$ cat config.mk
export PLATFORM = ihp-sg13g2
export DESIGN_NAME = seven_seg_scan_ctrl
export DESIGN_NICKNAME = d
export VERILOG_FILES = /design/src/rtl/seven_seg_pkg.sv /design/src/rtl/BCD_7segment.sv /design/src/rtl/seven_seg_scan_ctrl.sv
export SDC_FILE = /design/constraint.sdc
export NUM_CORES = 1
export LEC_CHECK = 0
export ABC_AREA = 0
export CORE_MARGIN = 20
export CORE_UTILIZATION = 46
export CTS_BUF_LIST = sg13g2_buf_4
export DETAILED_ROUTE_END_ITERATION = 8
export DONT_BUFFER_PORTS = 1
export PLACE_DENSITY_LB_ADDON = 0.12
export SYNTH_ARGS = -nofsm -noshare
export SYNTH_HDL_FRONTEND = slang
export SYNTH_SLANG_ARGS = --single-unit
$ cat constraint.sdc
create_clock -name clk -period 1.9 [get_ports clk]
set_input_delay 0.38 -clock clk [delete_from_list [all_inputs] [get_ports clk]]
set_output_delay 0.38 -clock clk [all_outputs]
set_load 0.05 [all_outputs]
$ cat src/rtl/seven_seg_pkg.sv
// Shared scan-state encoding, default geometry/timing constants and a BCD validity helper
// for the seven-segment scan controller.
package seven_seg_pkg;

  typedef enum logic [1:0] {
    S_OFF,
    S_ON,
    S_GUARD
  } scan_state_e;

  localparam int DEF_NUM_DIGITS   = 4;
  localparam int DEF_ON_CYCLES    = 1000;
  localparam int DEF_GUARD_CYCLES = 2;

  function automatic logic bcd_invalid(input logic [3:0] nib);
    return nib > 4'd9;
  endfunction

endpackage

$ cat src/rtl/BCD_7segment.sv
// Combinational BCD to seven-segment decoder, seg[6:0] = {g,f,e,d,c,b,a}, active-high.
// Non-BCD codes decode to a lone middle bar so bad data is visible on the display.
module BCD_7segment (
  input  logic [3:0] i_bcd,
  output logic [6:0] o_seg
);

  always_comb begin
    o_seg = 7'b1000000;
    case (i_bcd)
      4'd0: o_seg = 7'b0111111;
      4'd1: o_seg = 7'b0000110;
      4'd2: o_seg = 7'b1011011;
      4'd3: o_seg = 7'b1001111;
      4'd4: o_seg = 7'b1100110;
      4'd5: o_seg = 7'b1101101;
      4'd6: o_seg = 7'b1111101;
      4'd7: o_seg = 7'b0000111;
      4'd8: o_seg = 7'b1111111;
      4'd9: o_seg = 7'b1101111;
      default: o_seg = 7'b1000000;
    endcase
  end

endmodule

$ cat src/rtl/seven_seg_scan_ctrl.sv
// Time-multiplexed seven-segment scanner: one shared decoder, ON/GUARD phases per digit, outputs combinational
// from registered state; a one-word pending buffer (ready = buffer empty) swaps in only at frame end.
module seven_seg_scan_ctrl
  import seven_seg_pkg::*;
#(
  parameter int NUM_DIGITS   = DEF_NUM_DIGITS,
  parameter int ON_CYCLES    = DEF_ON_CYCLES,
  parameter int GUARD_CYCLES = DEF_GUARD_CYCLES
) (
  input  logic                          clk,
  input  logic                          rst_n,
  input  logic                          load_valid,
  output logic                          load_ready,
  input  logic [4*NUM_DIGITS-1:0]       load_data,
  input  logic                          blank_lz,
  output logic [6:0]                    seg_out,
  output logic [NUM_DIGITS-1:0]         an_out,
  output logic [$clog2(NUM_DIGITS)-1:0] digit_idx,
  output logic                          bcd_err
);

  localparam int IDX_W   = $clog2(NUM_DIGITS);
  localparam int MAX_CYC = (ON_CYCLES > GUARD_CYCLES) ? ON_CYCLES : GUARD_CYCLES;
  localparam int CNT_W   = $clog2(MAX_CYC + 1);
  localparam logic [IDX_W-1:0] LAST_IDX   = IDX_W'(NUM_DIGITS - 1);
  localparam logic [CNT_W-1:0] ON_LOAD    = CNT_W'(ON_CYCLES - 1);
  localparam logic [CNT_W-1:0] GUARD_LOAD = CNT_W'(GUARD_CYCLES - 1);

  scan_state_e             r_state, w_state_nxt;
  logic [CNT_W-1:0]        r_cnt, w_cnt_nxt;
  logic [IDX_W-1:0]        r_idx, w_idx_nxt;
  logic [4*NUM_DIGITS-1:0] r_active, r_pend;
  logic                    r_pend_vld;
  logic                    r_bcd_err;

  logic                    w_accept;
  logic                    w_transfer;
  logic                    w_load_bad;
  logic                    w_lz_run;
  logic [NUM_DIGITS-1:0]   w_blank;
  logic [3:0]              w_cur_nib;
  logic [6:0]              w_seg;

  assign load_ready = !r_pend_vld;
  assign w_accept   = load_valid && load_ready;
  assign w_transfer = (r_state == S_GUARD) && (r_cnt == '0) && (r_idx == LAST_IDX) && r_pend_vld;
  assign digit_idx  = r_idx;
  assign bcd_err    = r_bcd_err;

  always_comb begin
    w_load_bad = 1'b0;
    for (int i = 0; i < NUM_DIGITS; i++) begin
      w_load_bad = w_load_bad | bcd_invalid(load_data[4*i +: 4]);
    end
  end

  // A digit is blanked while it and every digit above it are zero; digit 0 always shows.
  always_comb begin
    w_blank  = '0;
    w_lz_run = blank_lz;
    for (int i = NUM_DIGITS - 1; i > 0; i--) begin
      w_lz_run   = w_lz_run && (r_active[4*i +: 4] == 4'd0);
      w_blank[i] = w_lz_run;
    end
  end

  assign w_cur_nib = r_active[{r_idx, 2'b00} +: 4];

  BCD_7segment u_dec (
    .i_bcd (w_cur_nib),
    .o_seg (w_seg)
  );

  assign seg_out = w_seg;

  always_ff @(posedge clk) begin
    if (!rst_n) begin
      r_state <= S_OFF;
      r_cnt   <= '0;
      r_idx   <= '0;
    end else begin
      r_state <= w_state_nxt;
      r_cnt   <= w_cnt_nxt;
      r_idx   <= w_idx_nxt;
    end
  end

  always_comb begin
    w_state_nxt = r_state;
    w_cnt_nxt   = r_cnt;
    w_idx_nxt   = r_idx;
    an_out      = '1;
    case (r_state)
      S_OFF: begin
        if (w_accept) begin
          w_state_nxt = S_ON;
          w_cnt_nxt   = ON_LOAD;
          w_idx_nxt   = '0;
        end
      end
      S_ON: begin
        if (!w_blank[r_idx]) an_out[r_idx] = 1'b0;
        if (r_cnt == '0) begin
          w_state_nxt = S_GUARD;
          w_cnt_nxt   = GUARD_LOAD;
        end else begin
          w_cnt_nxt = r_cnt - 1'b1;
        end
      end
      S_GUARD: begin
        if (r_cnt == '0) begin
          w_state_nxt = S_ON;
          w_cnt_nxt   = ON_LOAD;
          w_idx_nxt   = (r_idx == LAST_IDX) ? '0 : r_idx + 1'b1;
        end else begin
          w_cnt_nxt = r_cnt - 1'b1;
        end
      end
      default: begin
        w_state_nxt = S_OFF;
        w_cnt_nxt   = '0;
        w_idx_nxt   = '0;
      end
    endcase
  end

  // Accept and transfer never coincide: transfer needs a full buffer, which holds ready low.
  always_ff @(posedge clk) begin
    if (!rst_n) begin
      r_active   <= '0;
      r_pend     <= '0;
      r_pend_vld <= 1'b0;
      r_bcd_err  <= 1'b0;
    end else begin
      if (w_accept) begin
        if (r_state == S_OFF) begin
          r_active <= load_data;
        end else begin
          r_pend     <= load_data;
          r_pend_vld <= 1'b1;
        end
        if (w_load_bad) r_bcd_err <= 1'b1;
      end
      if (w_transfer) begin
        r_active   <= r_pend;
        r_pend_vld <= 1'b0;
      end
    end
  end

endmodule

* Word level (Yosys, flattened, before mapping)
Memories as Yosys holds them, arrays and structs flattened. Cells that the tools add are included.
Word-level totals: word-level logic and storage cells 73, memories 1, input port bits 20, memory bits (read-only) 112, flip-flop bits (word level) 48, output and inout bits 15
Cells by class: bitwise gates (word level) 7, magnitude comparators 6, equal/unequal tests 6, muxes and demuxes 21, reductions and logical operators 22, shifts and indexed selects 1, $add $sub $neg 2
Memory list:
- (name not given) | depth 16, width 7, rd ports 1, clocked after memory_dff 0, write ports 0, RTL line BCD_7segment.sv:10 | case (i_bcd)
Operators by type and width (number):
- two-way mux 16 bit | 3
- two-way mux 10 bit | 3
- case mux 10 bit (3 select lines) | 1
- > comparator 4 bit, second input constant | 4
- variable part select 16 x 5 -> 4 bit | 1
- zero test 4 bit | 3
- two-way mux 2 bit | 6
- case mux 2 bit (3 select lines) | 2
- zero test 10 bit | 1
- subtractor 10 x 1 -> 10 bit, second input constant | 1
- logical AND 1 bit | 8
- two-way mux 4 bit | 2
- AND reduction 2 bit | 3
- AND reduction 3 bit | 2
- equality test 2 bit, second input constant | 2
- != test 2 bit, second input constant | 2
- inverter 4 bit | 1
- nonzero test 2 bit | 2
- < comparator 2 x 3 -> 1 bit, second input constant | 1
- inverter 1 bit | 3
- bitwise OR 1 bit | 3
- adder 2 x 1 -> 2 bit, second input constant | 1
- binary-select mux 1 bit (select 2 bit) | 1
- demux 1 bit (select 2 bit) | 1
- other kinds (7) | 8

* Depth between registers and ports, before layout
Gate-level depths: netlist (run 1).
word-level depth 8, depth in mapped cells 6, depth with buffers taken out 4

* Cells and area by module
Synthesis (run 1) repeated with hierarchy kept, for this count alone.
Second synthesis, totals: cells, all modules 311, area, all modules 5061.4 um^2
By module, submodules not included:
- seven_seg_scan_ctrl | cells each 290, instances 1, sequential area each 2351.5 um^2, area an instance 4867.3 um^2
- BCD_7segment | cells each 21, instances 1, sequential area each 0.0 um^2, area an instance 194.1 um^2

* Worst setup path after synthesis (run 1)
No wires, ideal clock.
path type flip-flop to output port, start register r_idx[0], in the netlist digit_idx[0], end output seg_out[0], required time 1.520 ns, arrival time 1.472 ns, cell stages (with the launch flop) 6, slack 0.048 ns, cell sequence dfrbpq_1 > buf_4 > mux4_1 > or2_1 > buf_2 > o21ai_1
On the way: word-level cells in the longest chain between the ends 2
RTL lines:
- start, declared | RTL line seven_seg_scan_ctrl.sv:31 | logic [IDX_W-1:0] r_idx, w_idx_nxt;
- start signal, assigned | RTL line seven_seg_scan_ctrl.sv:84 | r_idx <= w_idx_nxt;
- variable part select 16 x 5 -> 4 bit | RTL line seven_seg_scan_ctrl.sv:67 | assign w_cur_nib = r_active[{r_idx, 2'b00} +: 4];
- memory read (16 x 7 bit)
- end, declared | RTL line seven_seg_scan_ctrl.sv:16 | output logic [6:0] seg_out,
No other way between the ends.

* Worst setup path after layout (run 1)
start register r_state[0], end output an_out[2]
On the way: word-level cells in the longest chain between the ends 2
RTL lines:
- start, declared | RTL line seven_seg_scan_ctrl.sv:29 | scan_state_e r_state, w_state_nxt;
- start signal, assigned | RTL line seven_seg_scan_ctrl.sv:82 | r_state <= w_state_nxt;
- equality test 2 x 1 -> 1 bit | RTL line seven_seg_scan_ctrl.sv:93 | case (r_state)
- two-way mux 4 bit | RTL line seven_seg_scan_ctrl.sv:93
- end, declared | RTL line seven_seg_scan_ctrl.sv:17 | output logic [NUM_DIGITS-1:0] an_out,
No other way between the ends.

==> results of run 1 <==
-- cells in the final DEF, fill, tap and decap left out, types with 2 or more instances in the layout --
cell | synthesis | final
or4_1 | 3 | 3
nand4_1 | 25 | 25
or2_1 | 4 | 4
o21ai_1 | 54 | 54
nor4_1 | 4 | 4
nand2_1 | 26 | 26
mux4_1 | 4 | 4
and2_1 | 4 | 4
a21oi_1 | 35 | 35
nor2_1 | 17 | 17
nor3_1 | 2 | 2
a221oi_1 | 19 | 19
nand3_1 | 24 | 24
buf_1 | 21 | 42
buf_8 | 1 | 6
nor4_2 | 2 | 2
inv_1 | 7 | 7
nand3b_1 | 2 | 2
a21o_1 | 4 | 4
nand2b_1 | 27 | 27
and4_1 | 3 | 3
nor2b_1 | 6 | 6
buf_4 | 2 | 10
dfrbpq_1 | 48 | 47
a22oi_1 | 4 | 4
tiehi | 1 | 48
buf_2 | 8 | 2
-- metrics by stage --
| step | std cells | power [mW] |
|---|---|---|
| after floorplan | 409 | 1.97 |
| after global placement | 424 | 2.07 |
| after detailed placement | 424 | 2.08 |
| after CTS | 433 | 2.47 |
| after global routing | 434 | 2.57 |
| final | 434 | 2.46 |
-- power groups by stage --
stage          combinational [mW]  sequential [mW]  clock, mW
2_1_floorplan               0.429             1.54          0
3_3_place_gp                0.505             1.56          0
3_5_place_dp                0.512             1.57          0
4_1_cts                     0.514             1.55      0.405
5_1_grt                     0.574             1.55      0.446
6_report                    0.518             1.55      0.393
-- sequential cells by signal (all words and copies together) (netlist names) --
signal,flops
r_cnt,10
r_pend_vld,1
r_pend,16
r_state,2
bcd_err,1
r_active,16
digit_idx,2
-- worst max-delay path, stage by stage (launching register included) --
cell and delay [ns]:
dfrbpq_1 0.27, buf_1 0.18, nand2b_1 0.23, nor2_1 0.13, nand3_1 0.10, buf_1 0.21
-- kinds of logic (layout without fill, tap and decap cells) --
kind of cell	count (synthesis)	after routing	share of synthesized area, %
AO/OA/AOI/OAI	116	116	21.2
buffers and inverters	42	67	8.13
flip-flops	48	48	42.3
multiplexers	4	4	2.74
other	1	48	0.131
AND/OR/NAND/NOR	151	151	25.5
-- worst min-delay path by stage --
| stage | start | end | slack [ns] |
|---|---|---|---|
| floorplan | r_pend[10] | r_active[10] | 0.28 |
| global placement | r_pend[15] | r_active[15] | 0.29 |
| detailed placement | r_pend[12] | r_active[12] | 0.29 |
| CTS | load_data[3] | r_pend[3] | 0.24 |
| global route | load_data[12] | r_pend[12] | 0.22 |
| finish | rst_n | r_state[0] | 0.25 |
-- routing by layer --
layer	vias up	share of wire (%)
Metal2	1294	51
Metal5	-	0
Metal3	43	47
Metal4	0	1.6
Metal1	1477	-
-- timing repair --
item | in CTS | in global routing
gates resized for setup | 0 | 1
setup buffers | 0 | 1
setup endpoints to repair | 0 | 2
-- cell type report --
type | instances | area [sq um] | area share [%]
Sequential cell | 48 | 2350 | 38.6
Timing Repair Buffer | 51 | 479 | 7.86
Tie cell | 48 | 348 | 5.72
Multi-Input combinational cell | 271 | 2750 | 45.0
Inverter | 7 | 38.1 | 0.625
Clock buffer | 9 | 131 | 2.14
==> flow_metrics.tcl, run 1 <==
set metrics [dict create \
    synth_seq_cells 48 \
    insertion_delay_ns 0.23 \
    crit_required_ns 1.52 \
    syn-cell-area_sq_um 5560 \
    drv_fanout 0 \
    core_sq_um 11600 \
    dr_total_vias 2814 \
    cp_max_fo 8 \
    r2r-end "r_active[14]" \
    p_comb_share_pct 21.1 \
    totalWireLength_mm 11.0 \
    fin_setup_tns_ns 0 \
    p_clk_share_pct 16.0 \
    synth_commonest_cells "o21ai_1 (54), dfrbpq_1 (48), a21oi_1 (35), nand2b_1 (27), nand2_1 (26)" \
    grt_use_metal2_pct 16.9 \
    nets 456 \
    finClkSkew_ns 0.00578 \
    ctsHoldBuffers 0 \
    fin_crit_sh_pct 90.7 \
    worstReg2RegStart "r_state[0]" \
    wl_per_cell_um 25.2 \
    drc 0 \
    end_kind "output port" \
    antenna_found_initial 0 \
    critPathCapture "an_out[2]" \
    p_switching_mw 0.608 \
    grt_remaining_overflow 0 \
    synth_cells 362 \
    worstSetupStartpointType "flop" \
    yosysTopAreaCell "dfrbpq_1" \
    startpoint "r_state[0]" \
    tightest_slew_ns 0.344 \
    internal_power_mw 1.85 \
    hold_depth 1 \
    wl_metal4_um 179 \
    clkSlewWorstSetupHoldPaths_ns 0.05 \
    power.density_nw_per_um2 403 \
    gr-usage-metal4_pct 0 \
    n_antenna_cell 0 \
    die_y_um 150 \
    grt_pass1_wl_mm 17.7 \
    avgSynthCellArea_sq_um 15.3 \
    synth_cell_types 30 \
    grt_util_all_layers_pct 6.98 \
    final_antenna_net_count 0 \
    whs_ns 0.245 \
    critPathArrivalTime_ns 1.34 \
    cts_root_buf "buf_4" \
    dieArea_sq_um 22500 \
    htree_levels 3 \
    cts_buffer_depth 2 \
    report.final.slew_viol_count 0 \
    gr-usage-metal3_pct 11.6 \
    fillers 681 \
    clkSinkCount 48 \
    wl_metal3_mm 5.17 \
    worst-r2r-setup-slack_ns 0.40 \
    design_area_sq_um 6090 \
    relSlewSlack_pct 86.3 \
    grt_pass1_vias 2883 \
    synth_top_flop_cell "dfrbpq_1" \
    setup_viol 0 \
    vias_per_cell 6.48 \
    gp_congestion 0.500 \
    drive_gt1_share_pct 5.07 \
    hpwl_mm 8.67 \
    fmax_ghz 0.580 \
    area_delta_synth_final_pct 9.70 \
    drt_pre_antenna_iters 5 \
    cts_made_buffers 9 \
    top_usage_layer "Metal2" \
    synthDominantCellAreaShare_pct 42.3 \
    place_area_sq_um 5950 \
    synth_most_common_cell "o21ai_1" \
    vdd_ir_drop_max_mv 2.94 \
    setup_slack_ns 0.176 \
    fp-row-count 28 \
    min_period_ns 1.72 \
    start_util_pct 48.0 \
    cts_tree "done" \
    pwr-share-seq_pct 62.9 \
    rsz0062_at_grt "false" \
    grt_max_degree 26 \
    status "finished, final reports clean" \
    drt-initial-drc-count 195 \
    synth_area_leaders "dfrbpq_1 (42%), o21ai_1 (8.8%), a21oi_1 (5.7%)" \
    pre_cts_ws_ns 0.354 \
    timing.max_cap.violations 0 \
    swShare_pct 24.7 \
    die_width_um 150 \
    yosys_warnings 1 \
    path_class "flop to output port" \
    hold_viol_final 0 \
    reg2regPathDepth 6 \
    tap_cells 0 \
    cellLeakagePower_nw 364 \
    wl_metal2_mm 5.61 \
    hp-class "primary input to flop" \
    utilization_pct 52.6 \
    ios 35 \
    synth_seq_area_share_pct 42.3 \
    portBuffers 0 \
]
(Power assumes the default switching activity.)
==> run 2, diff against run 1 <==
--- a/config.mk
+++ b/config.mk
@@ -12,6 +12,7 @@
 export DETAILED_ROUTE_END_ITERATION = 8
 export DONT_BUFFER_PORTS = 1
 export PLACE_DENSITY_LB_ADDON = 0.12
+export SLEW_MARGIN = 20
 export SYNTH_ARGS = -nofsm -noshare
 export SYNTH_HDL_FRONTEND = slang
 export SYNTH_SLANG_ARGS = --single-unit
==> constraint.sdc (replaced) <==
create_clock -name clk -period 2.1 [get_ports clk]
set_input_delay 0.42 -clock clk [delete_from_list [all_inputs] [get_ports clk]]
set_output_delay 0.42 -clock clk [all_outputs]
set_load 0.05 [all_outputs]
==> flow_metrics.tcl, run 2 (synthesis gave the netlist of run 1 again) <==
set metrics [dict create \
    cts-resized-gates 0 \
    pwr-share-seq_pct 62.8 \
    report.final.slew_viol_count 0 \
    clkSlewWorstSetupHoldPaths_ns 0.05 \
    design_area_sq_um 6050 \
    die_y_um 150 \
    die_width_um 150 \
    critical_path.top_delay_family "multiplexers" \
    start_util_pct 48.0 \
    critPathArrivalTime_ns 1.43 \
    worstSetupStartpointType "flop" \
    clkSinkCount 48 \
    swShare_pct 25.1 \
    dr_total_vias 2817 \
    antenna_found_initial 0 \
    core_sq_um 11600 \
    cp_num_buf_inv 1 \
    top_regs "r_active x16, r_pend x16, r_cnt x10" \
    totalPowerFinal_mw 2.23 \
    slowest_stage "mux4_1" \
    grt_pass1_wl_mm 17.7 \
    grt_pass1_vias 2866 \
    drv_fanout 0 \
    cp_cell_sequence "mux4_1, or2_1, o21ai_1, a22oi_1, buf_4" \
    finClkSkew_ns 0.00334 \
    drt-initial-drc-count 203 \
    ctsHoldBuffers 0 \
    cts_tree "done" \
    fin_crit_sh_pct 87.9 \
    final_antenna_net_count 0 \
    gp_congestion 0.493 \
    totalWireLength_mm 11.2 \
    insertion_delay_ns 0.23 \
    tap_cells 0 \
    top_usage_layer "Metal2" \
    p_clk_share_pct 16.4 \
    vdd_ir_drop_max_mv 2.61 \
    hpwl_mm 8.79 \
    vias_per_cell 6.51 \
    cp_max_fo 8 \
    drt_pre_antenna_iters 4 \
    area_delta_synth_final_pct 8.98 \
    wl_per_cell_um 25.8 \
    cts_buffer_depth 2 \
    hp-class "primary input to flop" \
    grt_util_all_layers_pct 7.00 \
    n_antenna_cell 0 \
    p_switching_mw 0.559 \
    fp-row-count 28 \
    placed_cells 424 \
    ios 35 \
    timing.max_cap.violations 0 \
    tightest_slew_ns 0.364 \
    place_area_sq_um 5920 \
    p_comb_share_pct 20.8 \
    gr-usage-metal4_pct 0 \
    cts_root_buf "buf_4" \
    dieArea_sq_um 22500 \
    setup_viol 0 \
    cellLeakagePower_nw 367 \
    grt_use_metal2_pct 16.9 \
    setup_slack_ns 0.253 \
    drive_gt1_share_pct 4.62 \
    pre_cts_ws_ns 0.518 \
    cts_made_buffers 9 \
    rsz0062_at_grt "false" \
    final_common_cell "o21ai_1" \
    grt_remaining_overflow 0 \
    fmax_ghz 0.542 \
    hold_viol_final 0 \
    internal_power_mw 1.67 \
    fin_setup_tns_ns 0 \
    drc 0 \
    grt_max_degree 26 \
    portBuffers 0 \
    slowest_delay_ns 0.37 \
    end_kind "output port" \
    status "finished, final reports clean" \
    instances_no_fill 433 \
    crit_required_ns 1.68 \
    path_class "flop to output port" \
    htree_levels 3 \
    relSlewSlack_pct 85.5 \
    power.density_nw_per_um2 368 \
    gr-usage-metal3_pct 11.7 \
    final_cell_mix "o21ai_1 (54), dfrbpq_1 (48), tiehi (48)" \
    nets 455 \
    min_period_ns 1.85 \
    cts_setup_buffers 0 \
]
==> run 2: changes by cell type in the layout (fill, tap and decap cells not counted) <==
| cell | previous run | this run |
|---|---|---|
| buf_2 | 2 | 3 |
| buf_8 | 6 | 4 |
| dfrbpq_1 | 47 | 48 |
| dfrbpq_2 | 1 | 0 |
==> run 2: cell type report <==
| type | instances | area [sq um] |
|---|---|---|
| fill | 687 | 5530 |
| multi-input combinational | 271 | 2750 |
| sequential | 48 | 2350 |
| timing repair buffer | 50 | 441 |
| tie | 48 | 348 |
| clock buffer | 9 | 131 |
| inverter | 7 | 38.1 |
==> run 2: power groups by stage <==
stage	logic, mW	registers (mW)	clock network, mW
global placement	0.452	1.41	0
global route	0.514	1.41	0.411
finish	0.463	1.40	0.366
CTS	0.460	1.40	0.376
floorplan	0.388	1.40	0
detailed placement	0.459	1.42	0
==> run 2: final timing paths <==
path	start	end	slack [ns]	depth (start not counted)
worst min register to register	r_pend[4]	r_active[4]	0.30	2
worst max-delay path	digit_idx[0]	seg_out[3]	0.25	5
worst max register to register	digit_idx[0]	r_active[5]	0.54	6
worst min-delay path	rst_n	r_state[0]	0.28	1
==> run 2: routing by layer <==
| layer | up-vias | wire, um |
|---|---|---|
| Metal5 | - | 4 |
| Metal4 | 2 | 189 |
| Metal3 | 46 | 5250 |
| Metal2 | 1295 | 5720 |
| Metal1 | 1474 | - |
==> run 2: per-stage QoR <==
step	utilization, %	hold WS, ns
after floorplan	-	0.278
after global placement	51.1	0.290
after global routing	52.3	0.266
after CTS	52.3	0.279
after detailed placement	51.1	0.290
final	52.3	0.283
==> run 3, diff against run 2 <==
--- a/config.mk
+++ b/config.mk
@@ -6,6 +6,8 @@
 export NUM_CORES = 1
 export LEC_CHECK = 0
 export ABC_AREA = 0
+export CELL_PAD_IN_SITES_DETAIL_PLACEMENT = 1
+export CELL_PAD_IN_SITES_GLOBAL_PLACEMENT = 2
 export CORE_MARGIN = 20
 export CORE_UTILIZATION = 46
 export CTS_BUF_LIST = sg13g2_buf_4
==> flow_metrics.tcl, run 3 (synthesis gave the netlist of run 1 again) <==
set metrics [dict create \
    seq_area_sq_um 2350 \
    fillers 815 \
    totalWireLength_mm 11.8 \
    cts_buffer_depth 2 \
    final_common_cell "o21ai_1" \
    htree_levels 3 \
    drv_fanout 0 \
    grt_util_all_layers_pct 7.51 \
    wl_per_cell_um 27.2 \
    hold_viol_final 0 \
    area_delta_synth_final_pct 9.18 \
    ios 35 \
    core_sq_um 11600 \
    dieArea_sq_um 22500 \
    drive_gt1_share_pct 4.14 \
    cts_made_buffers 9 \
    worstReg2RegStart "digit_idx[0]" \
    setup_slack_ns 0.212 \
    end_kind "output port" \
    tap_cells 0 \
    hp-class "primary input to flop" \
    totalPowerFinal_mw 2.24 \
    grt_max_degree 26 \
    worstSetupStartpointType "flop" \
    multi_input_comb_area_sq_um 2750 \
    report.final.slew_viol_count 0 \
    r2r-end "r_active[1]" \
    finClkSkew_ns 0.00759 \
    drc 0 \
    nets 457 \
    grt_remaining_overflow 0 \
    timing.max_cap.violations 0 \
    drt_pre_antenna_iters 4 \
    fmax_ghz 0.530 \
    hpwl_mm 9.37 \
    hold_path_startpoint "rst_n" \
    power.density_nw_per_um2 369 \
    grt_pass1_wl_mm 19.1 \
    hold_end "r_pend_vld" \
    relSlewSlack_pct 85.5 \
    min_period_ns 1.89 \
    antenna_found_initial 0 \
    start_util_pct 48.0 \
    hold_depth 2 \
    gp_congestion 0.486 \
    crit_required_ns 1.68 \
    slowest_stage "mux4_1" \
    cts_tree "done" \
    portBuffers 0 \
    rsz0062_at_grt "false" \
    fin_setup_tns_ns 0 \
    slowest_delay_ns 0.37 \
    vdd_ir_drop_max_mv 4.67 \
    cp_num_buf_inv 1 \
    top_regs "r_active x16, r_pend x16, r_cnt x10" \
    dr_total_vias 2818 \
    pre_cts_ws_ns 0.486 \
    die_y_um 150 \
    clkSlewWorstSetupHoldPaths_ns 0.05 \
    tightest_slew_ns 0.363 \
    path_class "flop to output port" \
    insertion_delay_ns 0.24 \
    drt-initial-drc-count 186 \
    cts-resized-gates 0 \
    setup_viol 0 \
    utilization_pct 52.4 \
    ctsHoldBuffers 0 \
    reg2regPathDepth 6 \
    n_antenna_cell 0 \
    cts_root_buf "buf_4" \
    fp-row-count 28 \
    final_cell_mix "o21ai_1 (54), dfrbpq_1 (48), tiehi (48)" \
    critPathArrivalTime_ns 1.47 \
    cp_max_fo 8 \
    die_width_um 150 \
    cp_cell_sequence "mux4_1, or2_1, o21ai_1, a22oi_1, buf_4" \
    status "finished, final reports clean" \
    worst-r2r-setup-slack_ns 0.49 \
    cellLeakagePower_nw 327 \
    clkSinkCount 48 \
    fin_crit_sh_pct 89.9 \
    vias_per_cell 6.48 \
    critical_path.top_delay_family "multiplexers" \
    cts_setup_buffers 0 \
    grt_pass1_vias 3002 \
    final_antenna_net_count 0 \
]
[run 3: cell count changes in the layout (fill, tap and decap cells not counted), sizes merged]
cell  delta
buf      +2
[run 3: per-stage QoR]
| step | instance area (sq um) | cells | hold WS [ns] |
|---|---|---|---|
| floorplan | 5900 | 409 | 0.278 |
| global placement | 5930 | 426 | 0.289 |
| detailed placement | 5930 | 426 | 0.291 |
| CTS | 6070 | 435 | 0.272 |
| global route | 6070 | 435 | 0.271 |
| finish | 6070 | 435 | 0.270 |
[run 3: how the worst max path moves through the flow]
stage                       startpoint           to  slack [ns]  cells past startpoint
after floorplan           digit_idx[0]   seg_out[0]        0.21                      5
after global placement    digit_idx[0]  r_active[4]        0.54                      6
after detailed placement  digit_idx[0]   seg_out[3]        0.49                      5
after CTS                 digit_idx[0]   seg_out[3]        0.21                      5
after global routing      digit_idx[0]   seg_out[3]        0.13                      5
final                     digit_idx[0]   seg_out[3]        0.21                      5
[run 3: layout make-up]
type / instances / area share [%]
Tie cell: 48 / 5.74
Inverter: 7 / 0.628
Clock buffer: 9 / 2.15
Timing Repair Buffer: 52 / 7.45
Multi-Input combinational cell: 271 / 45.3
Sequential cell: 48 / 38.8
[run 3: worst register-to-register path, stage delays in order (launching register included)]
cell	delay, ns
dfrbpq_1	0.30
buf_1	0.36
and4_1	0.26
buf_1	0.17
buf_1	0.19
a221oi_1	0.12
nand2b_1	0.10
[run 3: where the power goes]
group	internal (mW)	total, mW	switching (mW)
sequential	1.34	1.40	0.0564
clock	0.158	0.371	0.213
combinational	0.165	0.467	0.302
total	1.66	2.24	0.571
[run 3: routing by layer]
metal	up-vias	track usage (%)	routed length [um]
Metal5	-	0	1
Metal4	2	0.188	197
Metal3	42	11.8	5300
Metal2	1292	18.9	6350
Metal1	1482	-	-
